--- src/rtl/dot_matrix_scan_if.sv ---
// Frame-source handshake between the pattern generator and the matrix scanner.
// Carries the flat frame, the valid/ready pair and the brightness duty.
interface dot_matrix_scan_if #(
    parameter int unsigned ROWS = 8,
    parameter int unsigned COLS = 8
);
    logic [ROWS*COLS-1:0] data;
    logic                 valid;
    logic                 ready;
    logic [7:0]           bright;

    modport master (output data, output valid, output bright, input ready);
    modport slave  (input data, input valid, input bright, output ready);
endinterface

--- src/rtl/dot_matrix_scan.sv ---
// Multiplexed LED-matrix scanner: double-buffered frame, per-slot blanking,
// 8-bit PWM brightness and selectable row/column drive polarity.
module dot_matrix_scan #(
    parameter int unsigned ROWS           = 8,
    parameter int unsigned COLS           = 8,
    parameter int unsigned ROW_TICKS      = 100000,
    parameter int unsigned BLANK_TICKS    = 50,
    parameter bit          ROW_ACTIVE_LOW = 1'b0,
    parameter bit          COL_ACTIVE_LOW = 1'b0
) (
    input  logic                      i_Clk,
    input  logic                      i_Rst,
    dot_matrix_scan_if.slave          frm,
    output logic [ROWS-1:0]           o_DM_Row,
    output logic [COLS-1:0]           o_DM_Col,
    output logic [$clog2(ROWS)-1:0]   o_Row_Idx,
    output logic                      o_fDone
);

    localparam int unsigned CW = $clog2(ROW_TICKS);
    localparam int unsigned RW = $clog2(ROWS);
    localparam logic [CW-1:0] CNT_LAST = CW'(ROW_TICKS - 1);
    localparam logic [RW-1:0] ROW_LAST = RW'(ROWS - 1);

    typedef logic [ROWS-1:0][COLS-1:0] frame_t;

    logic [CW-1:0] cnt_q, cnt_d;
    logic [RW-1:0] row_q, row_d;
    logic [7:0]    pwm_q, pwm_d;
    logic [7:0]    bright_q, bright_d;
    frame_t        disp_q, disp_d;
    frame_t        pend_q, pend_d;
    logic          pend_full_q, pend_full_d;

    logic slot_end_c;
    logic frame_end_c;
    logic blank_c;
    logic pwm_en_c;
    logic accept_c;
    logic [ROWS-1:0] row_on_c;
    logic [COLS-1:0] col_on_c;

    assign slot_end_c  = (cnt_q == CNT_LAST);
    assign frame_end_c = slot_end_c && (row_q == ROW_LAST);
    assign blank_c     = (32'(cnt_q) < BLANK_TICKS);
    assign pwm_en_c    = (pwm_q < bright_q) || (bright_q == 8'hFF);
    assign accept_c    = frm.valid && !pend_full_q;

    always_ff @(posedge i_Clk or posedge i_Rst) begin
        if (i_Rst) begin
            cnt_q       <= '0;
            row_q       <= '0;
            pwm_q       <= '0;
            bright_q    <= 8'hFF;
            disp_q      <= '0;
            pend_q      <= '0;
            pend_full_q <= 1'b0;
        end else begin
            cnt_q       <= cnt_d;
            row_q       <= row_d;
            pwm_q       <= pwm_d;
            bright_q    <= bright_d;
            disp_q      <= disp_d;
            pend_q      <= pend_d;
            pend_full_q <= pend_full_d;
        end
    end

    always_comb begin
        cnt_d       = cnt_q + CW'(1);
        row_d       = row_q;
        pwm_d       = pwm_q;
        bright_d    = bright_q;
        disp_d      = disp_q;
        pend_d      = pend_q;
        pend_full_d = pend_full_q;

        if (slot_end_c) begin
            cnt_d = '0;
            row_d = (row_q == ROW_LAST) ? '0 : row_q + RW'(1);
        end

        // PWM is held at zero through blanking so it reads 0 on the first lit cycle
        if (slot_end_c || blank_c) begin
            pwm_d = '0;
        end else if (pwm_q != 8'hFF) begin
            pwm_d = pwm_q + 8'd1;
        end

        // Only a frame pending before this cycle is swapped; same-cycle accepts wait a frame
        if (frame_end_c) begin
            bright_d = frm.bright;
            if (pend_full_q) begin
                disp_d      = pend_q;
                pend_full_d = 1'b0;
            end
        end

        if (accept_c) begin
            pend_d      = frm.data;
            pend_full_d = 1'b1;
        end
    end

    always_comb begin
        row_on_c = '0;
        col_on_c = '0;
        if (!blank_c) begin
            row_on_c = ROWS'(1) << row_q;
            if (pwm_en_c) begin
                col_on_c = disp_q[row_q];
            end
        end
    end

    assign o_DM_Row  = row_on_c ^ {ROWS{ROW_ACTIVE_LOW}};
    assign o_DM_Col  = col_on_c ^ {COLS{COL_ACTIVE_LOW}};
    assign o_Row_Idx = row_q;
    assign o_fDone   = frame_end_c;
    assign frm.ready = !pend_full_q;

endmodule

--- src/flat_wrapper.sv ---
// flat-port wrapper written by rule: the top's interface ports become plain ports
module dot_matrix_scan_flat 
#(
    parameter int unsigned ROWS           = 8,
    parameter int unsigned COLS           = 8,
    parameter int unsigned ROW_TICKS      = 100000,
    parameter int unsigned BLANK_TICKS    = 50,
    parameter bit          ROW_ACTIVE_LOW = 1'b0,
    parameter bit          COL_ACTIVE_LOW = 1'b0
)
  (i_Clk, i_Rst, o_DM_Row, o_DM_Col, o_Row_Idx, o_fDone, frm_data, frm_valid, frm_bright, frm_ready);
  dot_matrix_scan_if #(.ROWS(ROWS), .COLS(COLS)) frm_i ();
  input  logic i_Clk;
  input  logic i_Rst;
  output logic [ROWS-1:0] o_DM_Row;
  output logic [COLS-1:0] o_DM_Col;
  output logic [$clog2(ROWS)-1:0] o_Row_Idx;
  output logic o_fDone;
  input wire logic [$bits(frm_i.data)-1:0] frm_data;
  input wire logic [$bits(frm_i.valid)-1:0] frm_valid;
  input wire logic [$bits(frm_i.bright)-1:0] frm_bright;
  output wire logic [$bits(frm_i.ready)-1:0] frm_ready;
  assign frm_i.data = frm_data;
  assign frm_i.valid = frm_valid;
  assign frm_i.bright = frm_bright;
  assign frm_ready = frm_i.ready;
  dot_matrix_scan #(.ROWS(ROWS), .COLS(COLS), .ROW_TICKS(ROW_TICKS), .BLANK_TICKS(BLANK_TICKS), .ROW_ACTIVE_LOW(ROW_ACTIVE_LOW), .COL_ACTIVE_LOW(COL_ACTIVE_LOW)) u_core (.i_Clk(i_Clk), .i_Rst(i_Rst), .frm(frm_i), .o_DM_Row(o_DM_Row), .o_DM_Col(o_DM_Col), .o_Row_Idx(o_Row_Idx), .o_fDone(o_fDone));
endmodule
--- config.mk ---
export PLATFORM = asap7
export DESIGN_NAME = dot_matrix_scan_flat
export DESIGN_NICKNAME = d
export VERILOG_FILES = /design/src/rtl/dot_matrix_scan_if.sv /design/src/rtl/dot_matrix_scan.sv /design/src/flat_wrapper.sv
export SDC_FILE = /design/constraint.sdc
export NUM_CORES = 1
export LEC_CHECK = 0
export BUFFER_PORTS_ARGS = -buffer_cell BUFx2_ASAP7_75t_R
export CORE_MARGIN = 1
export CORE_UTILIZATION = 50
export CORNER = BC
export DETAILED_ROUTE_END_ITERATION = 12
export HOLD_SLACK_MARGIN = 12.0
export PLACE_DENSITY = 0.82
export SLEW_MARGIN = 5
export SYNTH_ARGS = -nofsm -noshare
export SYNTH_HDL_FRONTEND = slang
export SYNTH_SLANG_ARGS = --single-unit
export TNS_END_PERCENT = 20
--- constraint.sdc ---
# times in ps, capacitances in fF
create_clock -name i_Clk -period 530 [get_ports i_Clk]
set_input_delay 53 -clock i_Clk [delete_from_list [all_inputs] [get_ports i_Clk]]
set_output_delay 53 -clock i_Clk [all_outputs]
set_load 2 [all_outputs]
# --- Yosys cells after proc, flatten, opt, wreduce, memory -nomap -nowiden ---
# Cells that the tools add are included.
# Widths: inputs -> output; s select.
word_totals:
  ff_bits: 165
  out_inout_bits: 21
  in_bits: 75
classes:
  n_lt_le_gt_ge: 3
  n_addsub: 3
  shifts: 1
  reduce_logical: 8
  n_eq_ne: 4
  muxes: 11
op_table:
  columns: ["op", "n"]
  rows:
  - ["$mux 8", 6]
  - ["$bmux 8 s3", 1]
  - ["$add 17x1->17 const B", 1]
  - ["$eq 17x17->1 const B", 1]
  - ["$lt 17x6->1 const B", 1]
  - ["$mux 17", 1]
  - ["$add 8x1->8 const B", 1]
  - ["$eq 8x8->1 const B", 1]
  - ["$lt 8x8->1", 1]
  - ["$ne 8x8->1 const B", 1]
  - ["$shl 1x3->8 const A", 1]
  - ["$lt 3x4->1 const B", 1]
  - ["$reduce_bool 2->1", 2]
  - ["$add 3x1->3 const B", 1]
  - ["$eq 3x3->1 const B", 1]
  - ["$mux 3", 1]
  - ["$logic_and 1x1->1", 2]
  - ["$logic_or 1x1->1", 2]
  - ["$mux 1", 2]
  - ["$reduce_and 2->1", 1]
  - ["$logic_not 1->1", 1]

# --- Longest topological paths before layout ---
logic_depth:
  depth_word: 4
  depth_mapped: 7
  depth_no_buf: 5

# --- Worst setup path before layout ---
# OpenSTA, ideal clock, no wires.
synth_timing:
  kind: "reg-to-output"
  from: "reg u_core.cnt_q[0]"
  to: "out o_fDone"
  arrival_ps: 217.2
  required_ps: 477.0
  slack_ps: 259.8
  stages_incl_launch_ff: 7
  cell_sequence: "DFFASRHQNx1 > OR5x1 > OR4x1 > OR4x1 > BUFx6f > BUFx2 > INVx1"
synth_via:
  elab_chain_cells: 2
synth_rtl:
  columns: ["element", "line", "text"]
  rows:
  - ["from (decl)", "dot_matrix_scan.sv:27", "logic [CW-1:0] cnt_q, cnt_d;"]
  - ["from (signal assigned)", "dot_matrix_scan.sv:59", "cnt_q <= cnt_d;"]
  - ["$eq 17x17->1", "dot_matrix_scan.sv:43", "assign slot_end_c = (cnt_q == CNT_LAST);"]
  - ["$logic_and 1x1->1", "dot_matrix_scan.sv:44", "assign frame_end_c = slot_end_c && (row_q == ROW_LAST);"]
  - ["to (decl)", "flat_wrapper.sv:18", "output logic o_fDone;"]
# No other way between the ends.

# --- Final worst setup path ---
# Ends and elaborated chain as after synthesis.

==> results.md <==
* Outcome: finished, final reports clean
* Sequential power share at 41.6%
* Final #Nets at 1135
* CP Class: flip-flop to primary output
* CTS tree: built
* Clk pin slew, worst setup/hold paths at between 15 and 20 ps
* Post-synth top area cell: DFFASRHQNx1
* Worst Tran Pin Value at 209 ps
* TritonCTS Buffers at 17
* CP max FO at 19
* Leakage power at 0.0716 µW
* Core footprint at 230 µm²
* Pins Over Slew Limit at 0
* DP Wirelength at 1510 µm
* Setup violators final at 0
* WP data arrival at 321 ps
* Vias in the first global route at ~7400
* Tmin final at 374 ps
* 1st-iter DRT viols at 265
* Most frequent cells after synthesis: DFFASRHQNx1 (165), NAND2x1 (106), OA21x2 (76)
* Clock skew at 5.54 ps
* Share of cells above drive strength 1 at 40.4%
* Cell Area, Synth at 116 µm²
* Post-synthesis cell type count at 32
* Die Width at 17.3 µm
* Std-Cell Rows at 56
* FMAX at 2.68 GHz
* Count leader, synth: DFFASRHQNx1
* Max-Cap Viols at 0
* M4 wire length at 201 µm
* Synth warn at 1
* Top FF cell, synth: DFFASRHQNx1
* Post_cts resized at 0
* Endpoints failing hold at 0
* # hold bufs at CTS at 78
* Maximum VDD drop at 3.28 mV
* IO Port Bufs at 95
* Comb pwr share at 10.4%
* Largest net degree at the start of global routing at around 90
* Die area at 298 µm²
* Seq cells post-synth at approximately 170
* Sequential area share after synthesis at about 54%
* Setup TNS at 0 ps
* Tcrit/Tclk final at 70.5%
* Number of detailed-route iterations in the first pass at 4
* CP max stage delay at roughly 73 ps
* Power, Total at 889 µW
* Area contributors post-synth: DFFASRHQNx1 (54%), NAND2x1 (8.0%), OA21x2 (6.7%)
* Startpoint class of the critical path: flip-flop
* Clock latency on the worst-skew pair at 64 ps
* CTS max path bufs at 2
* Synth-to-Final Area Change at 23.6%
* Most frequent CP cell: OR4x1
* Hold Path Class: input pin to flip-flop
* WL final at 2230 µm
* FILL cells at 1101
* Worst Setup End Kind: primary output
* Initial Util at ~50%
* Rel. slew slack at around a third
* Vias/cell at 6.63
* Worst path cell trace: OR5x1 -> OR4x1 -> OR4x1 -> INVx1 -> BUFx2
* DRC viols at 0
* First-pass GRT wire length at 3620 µm
* Net Sw Power at 266 µW
* Sw frac at 30.0%
* Routed WL per cell at 1.88 µm
* Asr flop ratio synth at 100%
* Routability cong. at 0.554
* H-tree levels at 4
* CTS root buf: BUFx4
* GRT Residual Overflow at 0
* CP required at 477 ps
* DRT antenna net count at 0
* Pwr per Cell Area at just over 6000 nW/µm²
* DIE HEIGHT at between 15 and 20 µm
* Clock Power Share at around 48%
* P_int at 623 µW
* Post-synth top area share at 53.7%
* Synthesized instance count at 730
* Crit-path slowest cell: OR4x1
* RSZ-0062 raised after global routing: false
* Via count at 7856
* Clk sink count at 165
* Post-CTS Setup Repair Bufs at 0
* Ports at 96
* Mean Syn Cell Area at 0.159 µm²
* Routed wire length on M3 at approximately 1200 µm
* Total GRT Usage at 9.23%
* M2 wire length at 801 µm
* Antenna diodes at 0
==> worst paths after layout <==
| check | from | to | slack [ps] | cells after the start |
|---|---|---|---|---|
| worst max register to register | u_core.cnt_q[0] | u_core.disp_q[60] | 157 | 6 |
| max in group asynchronous | i_Rst | u_core.disp_q[21] | 364 | 5 |
| min in group asynchronous | i_Rst | u_core.pwm_q[2] | 16 | 3 |
| worst min-delay path | frm_data[38] | u_core.pend_q[38] | 13 | 3 |
| worst min register to register | u_core.pend_q[56] | u_core.disp_q[56] | 38 | 1 |
| worst max-delay path | u_core.cnt_q[0] | o_fDone | 156 | 5 |
==> registers in the layout (all words and copies together), names as in the netlist <==
name	flops
u_core.disp_q	64
u_core.pend_q	64
u_core.cnt_q	17
u_core.bright_q	8
u_core.pwm_q	8
u_core.o_Row_Idx	3
u_core.pend_full_q	1
==> area by class of cell <==
class                      instances  area, µm²  area share [%]
clock inverter                    12       2.32            1.61
inverter                          46       2.04            1.42
clock buffer                      20       3.91            2.72
sequential                       165       62.5            43.5
tap                              112       3.27            2.27
multi-input combinational        469       47.7            33.2
tie                              165       7.22            5.02
timing repair buffer             196       14.9            10.3
==> metal layers <==
metal	track usage (%)	vias to the layer above	share of wire (%)
M7	0	-	0
M6	0	0	0
M5	2.18	0	2.7
M4	2.44	65	9.0
M3	19.1	477	52
M2	21.6	4376	36
M1	-	2938	-
==> power by group through the flow <==
stage / Clock, µW / Sequential, µW / Combinational, µW
after detailed placement: 0 / 378 / 76.0
final: 427 / 370 / 92.6
after CTS: 430 / 370 / 88.7
after global placement: 0 / 378 / 74.9
after global routing: 443 / 371 / 97.6
after floorplan: 0 / 377 / 58.8
==> worst max-delay path: cells and delay by family, from the launching register on <==
kind,cells,cell delay [ps]
buf+inv,2,35
flops,1,54
simple gates,3,163
==> logic make-up after synthesis <==
logic type / count (synthesis) / synth area share (%)
and+or+nand+nor: 261 / 20.1
AOI/OAI and AO/OA: 196 / 19.1
DFF: 165 / 53.7
buffers and inverters: 95 / 5.31
xor gates and xnor gates: 12 / 1.65
other: 1 / 0.0376
==> stage by stage <==
stage | setup slack (ps) | cells | hold WS, ps | area (µm²) | utilization [%]
after global placement | 172 | 1060 | 40.2 | 131 | 56.7
after detailed placement | 166 | 1060 | 40.2 | 131 | 56.7
after floorplan | 40.9 | 894 | 39.5 | 124 | -
after CTS | 151 | 1170 | 12.2 | 143 | 61.9
after global routing | 148 | 1185 | 12.1 | 144 | 62.5
final | 156 | 1185 | 13.4 | 144 | 62.5
==> cell usage in the layout (no fill, tap or decap), types with 5 or more instances in the layout <==
master / count
OR5x1: 5
AND3x1: 16
INVx1: 45
OAI21x1: 14
OR4x1: 10
AOI21x1: 65
BUFx10: 16
OA211x2: 26
DFFASRHQNx1: 165
BUFx2: 188
OA21x2: 76
OR2x2: 10
INVx5: 5
XOR2x2: 8
AND2x2: 74
TIEHIx1: 165
NOR2x1: 5
OR3x1: 21
NAND2x1: 105
AND4x1: 11
No activity file was read; power rests on OpenSTA's default activity.
